$ cat src/rtl/stream_mux_rr_pkg.sv
// Shared types for the round-robin stream multiplexer.
// Only the select-mode encoding lives here; widths are derived locally.
package stream_mux_rr_pkg;

  typedef enum logic {
    ModeRr    = 1'b0,
    ModeFixed = 1'b1
  } mode_e;

endpackage

$ cat src/rtl/stream_mux_rr_arbiter.sv
// Combinational rotating-priority arbiter: the first requester at or after ptr wins,
// scanning upward and wrapping modulo N.
module rr_arbiter #(
  parameter int unsigned N = 4,
  localparam int unsigned CW = $clog2(N)
) (
  input  logic [N-1:0]  req,
  input  logic [CW-1:0] ptr,
  output logic [CW-1:0] gnt_idx,
  output logic          gnt_vld
);

  int unsigned idx;

  always_comb begin
    gnt_vld = 1'b0;
    gnt_idx = '0;
    idx     = 0;
    for (int unsigned k = 0; k < N; k++) begin
      idx = (32'(ptr) + k) % N;
      if (!gnt_vld && req[idx]) begin
        gnt_vld = 1'b1;
        gnt_idx = CW'(idx);
      end
    end
  end

endmodule

$ cat src/rtl/stream_mux_rr.sv
// N-channel valid/ready stream mux with a registered output stage.
// Channel choice comes from round-robin arbitration or an external fixed select.
module stream_mux_rr
  import stream_mux_rr_pkg::*;
#(
  parameter int unsigned N = 4,
  parameter int unsigned W = 8,
  localparam int unsigned CW = $clog2(N)
) (
  input  logic            clk,
  input  logic            rst_n,
  input  logic            mode,
  input  logic [CW-1:0]   sel,
  input  logic [N-1:0]    in_valid,
  input  logic [N*W-1:0]  in_data,
  output logic [N-1:0]    in_ready,
  output logic            out_valid,
  output logic [W-1:0]    out_data,
  output logic [CW-1:0]   out_ch,
  input  logic            out_ready
);

  logic [CW-1:0] ptr_q, ptr_d;
  logic [CW-1:0] rr_idx, g;
  logic          rr_vld, gv;
  logic          ld, xfer;
  logic          out_valid_q;
  logic [W-1:0]  out_data_q;
  logic [CW-1:0] out_ch_q;

  rr_arbiter #(
    .N(N)
  ) u_arb (
    .req     (in_valid),
    .ptr     (ptr_q),
    .gnt_idx (rr_idx),
    .gnt_vld (rr_vld)
  );

  // Fixed mode overrides the arbiter; an out-of-range select grants nothing.
  always_comb begin
    g  = rr_idx;
    gv = rr_vld;
    if (mode_e'(mode) == ModeFixed) begin
      g  = sel;
      gv = 1'b0;
      if (32'(sel) < N) begin
        gv = in_valid[sel];
      end
    end
  end

  assign ld   = !out_valid_q || out_ready;
  assign xfer = rst_n && ld && gv;

  always_comb begin
    in_ready = '0;
    for (int unsigned i = 0; i < N; i++) begin
      in_ready[i] = xfer && (g == CW'(i));
    end
  end

  assign ptr_d = (32'(g) == N - 1) ? '0 : g + 1'b1;

  always_ff @(posedge clk) begin
    if (!rst_n) begin
      out_valid_q <= 1'b0;
      out_data_q  <= '0;
      out_ch_q    <= '0;
      ptr_q       <= '0;
    end else begin
      if (ld) begin
        out_valid_q <= gv;
        if (gv) begin
          out_data_q <= in_data[32'(g) * W +: W];
          out_ch_q   <= g;
        end
      end
      if (xfer) begin
        ptr_q <= ptr_d;
      end
    end
  end

  assign out_valid = out_valid_q;
  assign out_data  = out_data_q;
  assign out_ch    = out_ch_q;

endmodule

$ cat config.mk
export PLATFORM = asap7
export DESIGN_NAME = stream_mux_rr
export DESIGN_NICKNAME = d
export VERILOG_FILES = /design/src/rtl/stream_mux_rr_pkg.sv /design/src/rtl/stream_mux_rr_arbiter.sv /design/src/rtl/stream_mux_rr.sv
export SDC_FILE = /design/constraint.sdc
export NUM_CORES = 1
export LEC_CHECK = 0
export BUFFER_PORTS_ARGS = -buffer_cell BUFx4_ASAP7_75t_R
export CAP_MARGIN = 20
export CORE_MARGIN = 0.5
export CORE_UTILIZATION = 30
export CORNER = TC
export CTS_CLUSTER_DIAMETER = 30
export CTS_CLUSTER_SIZE = 25
export DETAILED_ROUTE_END_ITERATION = 6
export GPL_TIMING_DRIVEN = 0
export PLACE_DENSITY_LB_ADDON = 0.2
export SLEW_MARGIN = 0
export SYNTH_ARGS = -nofsm -noshare
export SYNTH_HDL_FRONTEND = slang
export SYNTH_SLANG_ARGS = --single-unit
$ cat constraint.sdc
# times in ps, capacitances in fF
create_clock -name clk -period 530 [get_ports clk]
set_input_delay 26.5 -clock clk [delete_from_list [all_inputs] [get_ports clk]]
set_output_delay 26.5 -clock clk [all_outputs]
set_load 10 [all_outputs]
### Word-level counts from Yosys, hierarchy flattened

Index checks and enable logic that the tools add are counted.

| word-level totals | value |
|---|---|
| register bits after elaboration | 13 |
| output and inout bits | 15 |
| word-level logic and storage cells | 54 |

| operators by class | value |
|---|---|
| reductions and logical operators | 16 |
| equal/unequal tests | 3 |
| order comparisons | 5 |
| add/sub/neg operators | 4 |
| multiplexer cells | 21 |
| shift-type cells | 1 |

Operators with widths:

| cell | number |
|---|---|
| $shiftx 32x6->8 | 1 |
| $lt 2x3->1 const B | 5 |
| $mux 2 | 6 |
| $bmux 1 s2 | 5 |
| $mux 1 | 10 |
| $logic_and 1x1->1 | 9 |
| $add 2x1->2 const B | 2 |
| $add 2x2->2 const B | 2 |
| $eq 2x2->1 const B | 2 |
| $logic_not 1->1 | 4 |
| $eq 2x1->1 const B | 1 |
| $logic_not 2->1 | 1 |
| $reduce_and 2->1 | 1 |
| $logic_or 1x1->1 | 1 |

### Longest topological paths before layout

Gate-level depths: netlist of run 1.

| logic depth | value |
|---|---|
| depth in word-level cells | 15 |
| depth in mapped cells | 8 |

### Modules after synthesis

Synthesis of run 1 repeated with hierarchy kept, for this count alone.

| second synthesis, totals | value |
|---|---|
| cell total of the unflattened synthesis | 150 |
| area total of the unflattened synthesis | 16.417 um^2 |

Modules (own cells, without submodules):

| module | seq. area each (um^2) | area an instance (um^2) | cells an instance | times used |
|---|---|---|---|---|
| stream_mux_rr | 3.791 | 15.222 | 137 | 1 |
| rr_arbiter | 0.000 | 1.196 | 13 | 1 |

### Worst setup path after synthesis of run 1

No wires, ideal clock.

| timing | value |
|---|---|
| path type | flip-flop to output port |
| start | register ptr_q[1] |
| end | output port in_ready[0] |
| cell stages (with the launch flop) | 8 |
| slack | 218.3 ps |
| data arrival time | 285.2 ps |
| cells stage by stage | DFFHQNx1 -> INVx2 -> OA211x2 -> OA21x2 -> BUFx4f -> OAI21x1 -> BUFx2 -> AND4x1 |

| on the way | value |
|---|---|
| longest elaborated chain between the ends | 15 |
| elaborated cells on any way between the ends | 30 |
| those cells by class | add/sub: 3; mux: 18; reduce/logical: 9 |

RTL lines:

| what | line | source |
|---|---|---|
| start: declaration | stream_mux_rr.sv:23 | `logic [CW-1:0] ptr_q, ptr_d;` |
| start signal: assignment | stream_mux_rr.sv:80 | `ptr_q <= ptr_d;` |
| parallel branches: the longest is 14 deep, another holds $add 2x1->2 | - |  |
| $logic_and 1x1->1 * | stream_mux_rr.sv:59 | `in_ready[i] = xfer && (g == CW'(i));` |
| end: declaration | stream_mux_rr.sv:16 | `output logic [N-1:0] in_ready,` |

Mark *: on every way between the ends. The select of a mux whose other input is x is not followed.

### Worst setup path in the final report of run 1

| timing | value |
|---|---|
| start | register ptr_q[1] |
| end | output port in_ready[2] |

| on the way | value |
|---|---|
| longest elaborated chain between the ends | 15 |
| elaborated cells on any way between the ends | 30 |
| those cells by class | add/sub: 3; eq/ne: 1; mux: 18; reduce/logical: 8 |

RTL lines:

| what | line |
|---|---|
| parallel branches: the longest is 14 deep, another holds $add 2x1->2 | - |
| $logic_and 1x1->1 * | stream_mux_rr.sv:59 |

Marks and branches as above.

==> results of run 1 <==
-- logic make-up (layout without fill, tap and decap cells) --
| logic type | count (synthesis) | in the layout | synth area share |
|---|---|---|---|
| AOI/OAI and AO/OA | 74 | 74 | 0.518 |
| buffers and inverters | 29 | 89 | 0.119 |
| DFF | 13 | 13 | 0.220 |
| and+or+nand+nor | 26 | 26 | 0.142 |
-- cell usage in the layout, fill, tap and decap left out, types with 3 or more instances in the layout --
master,netlist,layout
AND4x1,6,6
AO21x1,21,21
BUFx2,3,7
BUFx4,0,56
BUFx6f,5,5
DFFHQNx1,13,13
INVx1,16,16
NAND2x1,7,7
NOR2x1,3,3
OA211x2,22,22
OA21x2,19,19
OA221x2,8,8
OR2x2,3,3
-- cell usage after synthesis, drive strengths merged --
| cell type | count |
|---|---|
| AO21 | 21 |
| OR4 | 1 |
| DFFHQN | 13 |
| AND4 | 6 |
| OA211 | 22 |
| AND2 | 2 |
| OA21 | 19 |
| AND3 | 1 |
| BUF | 11 |
| NAND2 | 7 |
| OAI21 | 1 |
| OR2 | 3 |
| AO221 | 1 |
| OR3 | 2 |
| NOR2 | 3 |
| OA221 | 8 |
| NOR3 | 1 |
| AOI221 | 1 |
| OA31 | 1 |
| INV | 18 |
-- final timing paths --
kind	startpoint	to	cells past startpoint
min	out_ready	out_valid$_SDFFE_PN0P_	3
min reg2reg	out_ch[1]$_SDFFE_PN0P_	out_ch[1]$_SDFFE_PN0P_	2
max reg2reg	ptr_q[1]$_SDFFE_PN0P_	out_data[0]$_SDFFE_PN0P_	8
max	ptr_q[1]$_SDFFE_PN0P_	in_ready[2]	8
-- layer usage --
layer  part of all wire  routed length (microns)  vias up
M1                    -                        -      652
M6                    0                        0        0
M3                 0.49                      209      107
M7                    0                        0        -
M5                0.051                       22        0
M4                0.077                       33       33
M2                 0.38                      163      877
-- metrics by stage --
stage                     setup slack (ps)  hold WS, ps
after floorplan                        218         50.4
after global placement                 208         75.3
after detailed placement               206         75.5
after CTS                              152         25.7
after global routing                   141         25.4
final                                  152         26.0
-- cell type report --
type / count / area, sq um / area share
multi-input combinational: 100 / 11.4 / 0.458
buffer: 11 / 1.24 / 0.0500
inverter: 18 / 0.816 / 0.0329
timing repair buffer: 56 / 5.72 / 0.231
sequential: 13 / 3.79 / 0.153
tap: 54 / 1.57 / 0.0635
clock buffer: 4 / 0.292 / 0.0118
-- worst max-delay path, cell delays in order (launching register included) --
cell      delay (ps)
DFFHQNx1          74
INVx2             23
OA211x2           35
OA21x2            25
BUFx4f            23
OAI21x1           19
BUFx2             36
AND4x1            35
BUFx4             35
-- state kept, by name (all words and copies together), names as in the netlist --
| name | cells |
|---|---|
| out_data | 8 |
| ptr_q | 2 |
| out_valid | 1 |
| out_ch | 2 |
-- power groups by stage --
stage / sequential, mW / clock (mW) / combinational (mW)
detailed placement: 0.0376 / 0 / 0.0740
global route: 0.0366 / 0.0190 / 0.0767
global placement: 0.0376 / 0 / 0.0735
CTS: 0.0364 / 0.0181 / 0.0742
finish: 0.0364 / 0.0180 / 0.0739
floorplan: 0.0373 / 0 / 0.0542
==> qor.yml, run 1 <==
run_status:
  outcome: "finished clean"
clock_tree:
  clock_latency_ps: 42
  postCtsHoldBufs: 0
  cts_setup_buffers: 0
  ctsRootBufferMaster: "BUFx2"
  cts_num_sinks: 13
  clk_pin_slew_ps: 26
  cts_max_path_buffers: 2
  cts-resized-gates: 0
  numCtsBuffers: 3
  htree_levels: 1
  cts_tree: "done"
die:
  die_w_microns: 8.57
  die_h_microns: 8.57
  core_sq_um: 54.7
  row_count: 27
  pin_count: 57
  dieArea_sq_um: 73.5
  start_util: 0.314
critical_path:
  start_kind: "flop"
  critPathKind: "reg -> out"
  worstPathRequired_ps: 503
  reg2reg_slack_ps: 231
  arrival_ps: 352
  endpoint_kind: "primary output"
  crit_fanout: 10
sta:
  max_freq_mhz: 2640
  hold_viol: 0
  rsz0062_at_grt: "false"
  fin_crit_ps: 378
  slew_violations: 0
  finalSetupViolCount: 0
  clock_skew_ps: 1.99
  tightest_slew_ps: 59.6
  slew_headroom: 0.814
  final.period_utilization: 0.714
  setup_tns_ps: 0
detailed_routing:
  routed_wl_microns: 428
  wire_per_inst_microns: 1.67
  drtPass1Iterations: 4
  vias_per_cell: 6.52
  via_count: 1669
  ant_nets: 0
  drc: 0
  drtIter0Drc: 55
yosys:
  ys_warn_count: 1
  ys_types: 24
  ys_seq_area_frac: 0.220
  syn_nets: 184
  yosys.area.top_type_share: 0.220
  synth_area_leaders: "DFFHQNx1, OA211x2, OA21x2"
  ys_ff_latch: 13
  synth_top_area_cell: "DFFHQNx1"
  synth_area_per_cell_sq_um: 0.121
  syn_area_sq_um: 17.2
  syn_inst: 142
power_and_ir_drop:
  p_clk_frac: 0.140
  p_leak_nw: 21.7
  pwr_density_cell_nw_per_um2: 5170
  switching_share: 0.393
  p_seq_frac: 0.284
  switchingPower_mw: 0.0504
  finalPower_mw: 0.128
  p_int_mw: 0.0778
  comb_power_share: 0.576
  ir_drop_uv: 1280
grt:
  globalRouteTotalUtil: 0.0740
  grtUsagem2: 0.153
  grtUsagem4: 0.0275
  grt_overflow: 0
  grt_start_max_net_pins: 11
  grt_pass1_wl_microns: 713
  grt_util_m3: 0.154
  grt_busiest_layer: "M3"
  grt_pass1_vias: 1695
placed_design:
  dp_hpwl_microns: 341
  dp_cells: 252
  placed_area_sq_um: 24.5
  gp_congestion: 0.509
  io_buffers: 56
final_layout:
  area_growth_syn_to_layout_pct: 44.1
  finalNonFillerCells: 256
  final_util: 0.453
  layout.nets: 245
  drive_above_1_share: 0.639
  design_area_sq_um: 24.8
  diodes: 0
  nFillCells: 290
worst_hold_path:
  hp-class: "in -> reg"
job:
  maxCapViolCount: 0
No activity file was read; power rests on OpenSTA's default activity.
==> run 2, diff against run 1 <==
- clock period: 530 -> 320 ps (I/O delays scaled with it)
==> run 2 against run 1 <==
  * Sequential cell count unchanged
  * The run now ends with negative setup slack unresolved
  * Register-to-register slack got worse by 220 ps
  * Clock skew decreased by 0.16 ps
  * Worst hold slack got worse by 10 ps
  * Worst setup slack got worse by 170 ps
  * Global-route usage increased by 0.33 points
  * Sequential power increased by 66%
  * First-iteration DRC count decreased by 40%
==> qor.yml, run 2 (same netlist as run 1, synthesis figures left out) <==
run_status:
  outcome: "finished with violations"
  violations: "negative setup slack"
power_and_ir_drop:
  switching_share: 0.386  # -0.00687
  pwr_density_cell_nw_per_um2: 8530  # +65%
  p_seq_frac: 0.271  # -0.013
  ir_drop_uv: 2140  # +67%
  switchingPower_mw: 0.0861  # +71%
  p_clk_frac: 0.133  # -0.007
  comb_power_share: 0.596  # +0.020
  p_leak_nw: 24.1  # +11%
  p_int_mw: 0.137  # +76%
placed_design:
  gp_congestion: 0.509  # unchanged
  dp_hpwl_microns: 341  # unchanged
  io_buffers: 56  # unchanged
  placed_area_sq_um: 24.5  # unchanged
critical_path:
  critPathBufInv: 3  # -1
  critPathKind: "reg -> out"
  r2r_cells: 10  # +2
  crit_fanout: 4  # -6
  arrival_ps: 321  # -31 ps
  r2r-end: "out_data[3]$_SDFFE_PN0P_"
  cp_slowest_cell: "DFFHQNx1"
  endpoint_kind: "primary output"
  crit_chain: "INVx2, BUFx6f, AND4x1, AO21x1, AO221x2, AND2x2, AND4x1, BUFx6f"
  reg2reg_slack_ps: 13  # -218 ps
  worstPathRequired_ps: 304  # -199 ps
  start_kind: "flop"
  slowest_delay_ps: 72  # -2 ps
  r2r_start: "ptr_q[1]$_SDFFE_PN0P_"
  crit_family: "simple AND/OR/NAND/NOR gates"
detailed_routing:
  routed_wl_microns: 445  # +4.0%
  vias_per_cell: 6.25  # -4.1%
  via_count: 1651  # -1.1%
  wire_per_inst_microns: 1.69  # +0.82%
  drtIter0Drc: 33  # -40%
  ant_nets: 0  # unchanged
  drtPass1Iterations: 3  # -1
  drc: 0  # unchanged
sta:
  fin_ws_ps: -16.8  # -169 ps
  slew_headroom: 0.808  # -0.00547
  setup_tns_ps: -53.8  # -53.8 ps
  final.period_utilization: 1.05
  fin_crit_ps: 337
  holdWs_ps: 15.9  # -10.1 ps
  clock_skew_ps: 1.84  # -0.157 ps
  max_freq_mhz: 2970
  hold_viol: 0  # unchanged
  finalSetupViolCount: 4  # +4
  tightest_slew_ps: 61.3  # +1.75 ps
  rsz0062_at_grt: "true"
  slew_violations: 0  # unchanged
worst_hold_path:
  min_from: "out_ready"
  hold_end: "out_valid$_SDFFE_PN0P_"
  min_path_cells: 3  # unchanged
  hp-class: "in -> reg"
die:
  die_w_microns: 8.57  # unchanged
  row_count: 27  # unchanged
  die_h_microns: 8.57  # unchanged
  pin_count: 57  # unchanged
  core_sq_um: 54.7  # unchanged
  dieArea_sq_um: 73.5  # unchanged
  start_util: 0.314  # unchanged
grt:
  grt_pass1_wl_microns: 739  # +3.6%
  grt_pass1_vias: 1749  # +3.2%
  grt_overflow: 0  # unchanged
  globalRouteTotalUtil: 0.0774  # +0.00332
  grt_start_max_net_pins: 11  # unchanged
final_layout:
  nFillCells: 294  # +1.4%
  mostFrequentLayoutCells: "BUFx4, OA211x2, AO21x1, OA21x2, INVx1"
  largest_reg_flops: 8  # unchanged
  area_growth_syn_to_layout_pct: 52.0
  layout_commonest_cell: "BUFx4"
  layout.nets: 253  # +3.3%
  drive_above_1_share: 0.667  # +0.0281
  design_area_sq_um: 26.1  # +5.5%
  diodes: 0  # unchanged
clock_tree:
  ctsRootBufferMaster: "BUFx2"
  clk_pin_slew_ps: 26  # about the same
  numCtsBuffers: 3  # unchanged
  cts_max_path_buffers: 2  # unchanged
  cts_tree: "done"
  htree_levels: 1  # unchanged
  postCtsHoldBufs: 0  # unchanged
  cts_num_sinks: 13  # unchanged
  clock_latency_ps: 42  # about the same
job:
  maxCapViolCount: 0  # unchanged
run 2: what timing repair did:
item / CTS / global route
pin swaps: 7 / 9
resized for setup: 16 / 3
endpoints found under the setup margin: 4 / 11
setup buffers: 8 / 2
run 2: routing by layer:
metal	GRT usage	up-vias	routed length (microns)
M7	0	-	0
M6	0	0	0
M5	0.0224	0	22
M4	0.0275	33	29
M3	0.166	93	225
M2	0.156	857	168
M1	-	668	-
run 2: cell type report:
type / instances / area [sq um] / area share
well taps: 54 / 1.57 / 0.0602
plain buffers: 10 / 1.43 / 0.0547
repair buffers: 65 / 6.79 / 0.260
clock buffers: 4 / 0.292 / 0.0112
inverters: 18 / 0.831 / 0.0318
flip-flops and latches: 13 / 3.81 / 0.146
multi-input cells: 100 / 11.4 / 0.437
run 2: worst max path at each step:
stage                     depth (start not counted)                   from     endpoint
after floorplan                                   7  ptr_q[1]$_SDFFE_PN0P_  in_ready[0]
after global placement                            8  ptr_q[1]$_SDFFE_PN0P_  in_ready[2]
after detailed placement                          8  ptr_q[1]$_SDFFE_PN0P_  in_ready[0]
after CTS                                         8  ptr_q[1]$_SDFFE_PN0P_  in_ready[3]
after global routing                              8  ptr_q[1]$_SDFFE_PN0P_  in_ready[3]
final                                             8  ptr_q[1]$_SDFFE_PN0P_  in_ready[3]
run 2: worst register-to-register path, stage delays in order (launching register included):
cell and delay (ps):
DFFHQNx1 73, BUFx6f 27, NAND2x2 8, AO21x1 20, AO21x1 23, BUFx6f 21
BUFx12f 18, BUFx3 23, OA211x2 34, AO21x1 24, OA221x2 35
run 2: power groups by stage:
stage	logic (mW)	registers [mW]	clock network [mW]
after floorplan	0.0897	0.0618	0
after global placement	0.122	0.0622	0
after detailed placement	0.122	0.0622	0
after CTS	0.133	0.0602	0.0300
after global routing	0.138	0.0607	0.0316
final	0.133	0.0605	0.0297
run 2: stage by stage:
| step | cells | utilization | power (mW) | setup slack, ps |
|---|---|---|---|---|
| detailed placement | 252 | 0.448 | 0.185 | 6.07 |
| global route | 264 | 0.478 | 0.230 | -24.8 |
| global placement | 252 | 0.448 | 0.184 | 8.64 |
| CTS | 264 | 0.477 | 0.223 | -14.8 |
| floorplan | 142 | - | 0.152 | 18.8 |
| finish | 264 | 0.478 | 0.223 | -16.8 |
==> run 3, diff against run 2 <==
--- a/config.mk
+++ b/config.mk
@@ -17,2 +17,3 @@
 export PLACE_DENSITY_LB_ADDON = 0.2
+export SKIP_LAST_GASP = 1
 export SLEW_MARGIN = 0
@@ -20,2 +21,4 @@
 export SYNTH_HDL_FRONTEND = slang
+export SYNTH_HIERARCHICAL = 1
+export SYNTH_MINIMUM_KEEP_SIZE = 0
 export SYNTH_SLANG_ARGS = --single-unit
==> constraint.sdc (replaced) <==
# times in ps, capacitances in fF
create_clock -name clk -period 320 [get_ports clk]
set_input_delay 32 -clock clk [delete_from_list [all_inputs] [get_ports clk]]
set_output_delay 32 -clock clk [all_outputs]
set_load 10 [all_outputs]
==> run 3 against run 2 <==
  * The run now ends clean
  * Largest cell class unchanged
  * Via count down 5.8%
  * Worst setup slack better by 20 ps
  * Combinational power down 13%
  * Synthesized cell count up 5.6%
  * Worst hold slack better by 7.8 ps
  * Synthesized area down 4.6%
  * Clock power down 2%
  * First-iteration DRC count up 3.0%
  * Critical path depth up 1
  * Sequential share of layout area up 0.93 points
  * Largest power group unchanged
==> qor.yml, run 3 <==
sta:
  max_freq_mhz: 3150  # +6.2%
  setup_tns_ps: 0  # +53.8 ps
  slew_violations: 0  # unchanged
  fin_crit_ps: 317  # -19.6 ps
  finalSetupViolCount: 0  # -4
  final.period_utilization: 0.991  # -0.0612
  hold_viol: 0  # unchanged
  rsz0062_at_grt: "true"
  slew_headroom: 0.734  # -0.0741
  tightest_slew_ps: 85.0  # +23.7 ps
  clock_skew_ps: 2.23  # +0.392 ps
final_layout:
  nFillCells: 308  # +4.8%
  mostFrequentLayoutCells: "BUFx4, INVx1, OA211x2, AND2x2, AO21x1"
  diodes: 0  # unchanged
  largest_reg_flops: 8  # unchanged
  area_growth_syn_to_layout_pct: 49.1
  layout_commonest_cell: "BUFx4"
  drive_above_1_share: 0.651  # -0.0157
  multi_input_area_sq_um: 10.5  # -7.7%
  final_util: 0.457  # -0.0205
  layout.nets: 255  # +0.79%
  design_area_sq_um: 24.5  # -6.4%
  regArea_sq_um: 3.79  # -0.38%
power_and_ir_drop:
  p_leak_nw: 22.8  # -5.5%
  ir_drop_uv: 1560  # -27%
  pwr_density_cell_nw_per_um2: 8330  # -2.3%
clock_tree:
  clk_pin_slew_ps: 25  # about the same
  clock_latency_ps: 42  # about the same
  htree_levels: 1  # unchanged
  cts_max_path_buffers: 2  # unchanged
  cts_num_sinks: 13  # unchanged
  cts_tree: "done"
  numCtsBuffers: 3  # unchanged
  ctsRootBufferMaster: "BUFx2"
worst_hold_path:
  hp-class: "in -> reg"
die:
  core_sq_um: 53.5  # -2.2%
  die_h_microns: 8.40  # -2.0%
  pin_count: 57  # unchanged
  die_w_microns: 8.40  # -2.0%
  dieArea_sq_um: 70.5  # -4.0%
  start_util: 0.307  # -0.00776
  row_count: 27  # unchanged
critical_path:
  endpoint_kind: "primary output"
  worstPathRequired_ps: 288  # -16 ps
  critPathKind: "reg -> out"
  arrival_ps: 285  # -36 ps
  start_kind: "flop"
  crit_fanout: 6  # +2
yosys:
  synth_area_per_cell_sq_um: 0.109  # -9.7%
  yosys.area.top_type_share: 0.231  # +0.0106
  syn_inst: 150  # +5.6%
  yosysMostFrequentCell: "INVx1"
  ys_seq_area_frac: 0.231  # +0.0106
  syn_nets: 192  # +4.3%
  synth_commonest_cells: "INVx1, OA211x2, AND2x2"
  async_flop_share: 0  # unchanged
  ys_ff_latch: 13  # unchanged
  ys_warn_count: 33  # +32
  synth_area_leaders: "DFFHQNx1, OA211x2, AND2x2"
  synth_top_area_cell: "DFFHQNx1"
  syn_area_sq_um: 16.4  # -4.6%
  ys_types: 30  # +25%
  ys.flop_type: "DFFHQNx1"
detailed_routing:
  m3_length_microns: 174  # -23%
  routed_wl_microns: 384  # -14%
  wl_m4_microns: 34  # +17%
  via_count: 1556  # -5.8%
  ant_nets: 0  # unchanged
  drc: 0  # unchanged
  routedLengthm2_microns: 157  # -6.5%
  vias_per_cell: 5.85  # -6.5%
  drtPass1Iterations: 3  # unchanged
  drtIter0Drc: 34  # +3.0%
  wire_per_inst_microns: 1.44  # -14%
grt:
  grt_pass1_vias: 1556  # -11%
  grt_pass1_wl_microns: 648  # -12%
  grt_overflow: 0  # unchanged
  globalRouteTotalUtil: 0.0723  # -0.00502
  grt_start_max_net_pins: 17  # +6
placed_design:
  placed_area_sq_um: 23.7  # -3.2%
  dp_hpwl_microns: 302  # -11%
  gp_congestion: 0.521  # +2.5%
  io_buffers: 56  # unchanged
job:
  maxCapViolCount: 0  # unchanged
run_status:
  outcome: "finished clean"
run 3: per-stage QoR:
stage / setup slack [ps] / std cells / hold slack, ps / total power [mW]
after floorplan: 19.7 / 150 / 49.0 / 0.142
after global placement: -11.6 / 260 / 58.3 / 0.174
after detailed placement: -11.2 / 260 / 59.0 / 0.174
after CTS: 0.182 / 266 / 23.7 / 0.205
after global routing: -7.99 / 266 / 23.2 / 0.210
final: 2.73 / 266 / 23.7 / 0.204
run 3: logic make-up after synthesis:
| group | after synthesis | synth area share |
|---|---|---|
| AO/OA/AOI/OAI | 53 | 0.369 |
| XOR/XNOR | 1 | 0.00977 |
| buffers and inverters | 36 | 0.127 |
| flip-flops | 13 | 0.231 |
| AND/OR/NAND/NOR | 47 | 0.263 |
run 3: timing repair:
item / in CTS / in global routing
hold buffers: 0 / 0
endpoints found under the setup margin: 6 / 4
endpoints found under the hold margin: 0 / 0
gates resized for setup: 14 / 0
setup buffers: 3 / 1
pin swaps: 0 / 4
run 3: worst paths after layout:
path / start / to / slack (ps) / cells past startpoint
max: ptr_q[0]$_SDFFE_PN0P_ / in_ready[0] / 3 / 9
min: out_ready / out_valid$_SDFFE_PN0P_ / 24 / 3
max reg2reg: ptr_q[0]$_SDFFE_PN0P_ / out_data[0]$_SDFFE_PN0P_ / 14 / 10
min reg2reg: out_ch[0]$_SDFFE_PN0P_ / out_ch[0]$_SDFFE_PN0P_ / 59 / 1
run 3: area by class of cell:
cell class              instances  share of cell area
multi-input cells             101               0.431
plain buffers                   9              0.0351
clock buffers                   4              0.0119
well taps                      54              0.0643
repair buffers                 60               0.255
inverters                      25              0.0482
flip-flops and latches         13               0.155
run 3: where the power goes:
group | internal (mW) | switching (mW)
Combinational | 0.0576 | 0.0583
Sequential | 0.0570 | 0.00207
Clock | 0.0127 | 0.0164
Total | 0.127 | 0.0767
run 3: routing by layer:
layer	global-route usage	vias up	share of wire
M7	0	-	0
M6	0	0	0
M5	0.0239	0	0.044
M4	0.0175	34	0.089
M3	0.139	94	0.45
M2	0.171	778	0.41
M1	-	650	-
run 3: critical path, cell delays in order, from the launching register on:
cell and delay, ps:
DFFHQNx1 57, INVx1 17, INVx1 15, AO221x1 35
AOI22x1 18, INVx2 11, OAI21x1 29, INVx2 16
AND3x2 21, BUFx6f 22
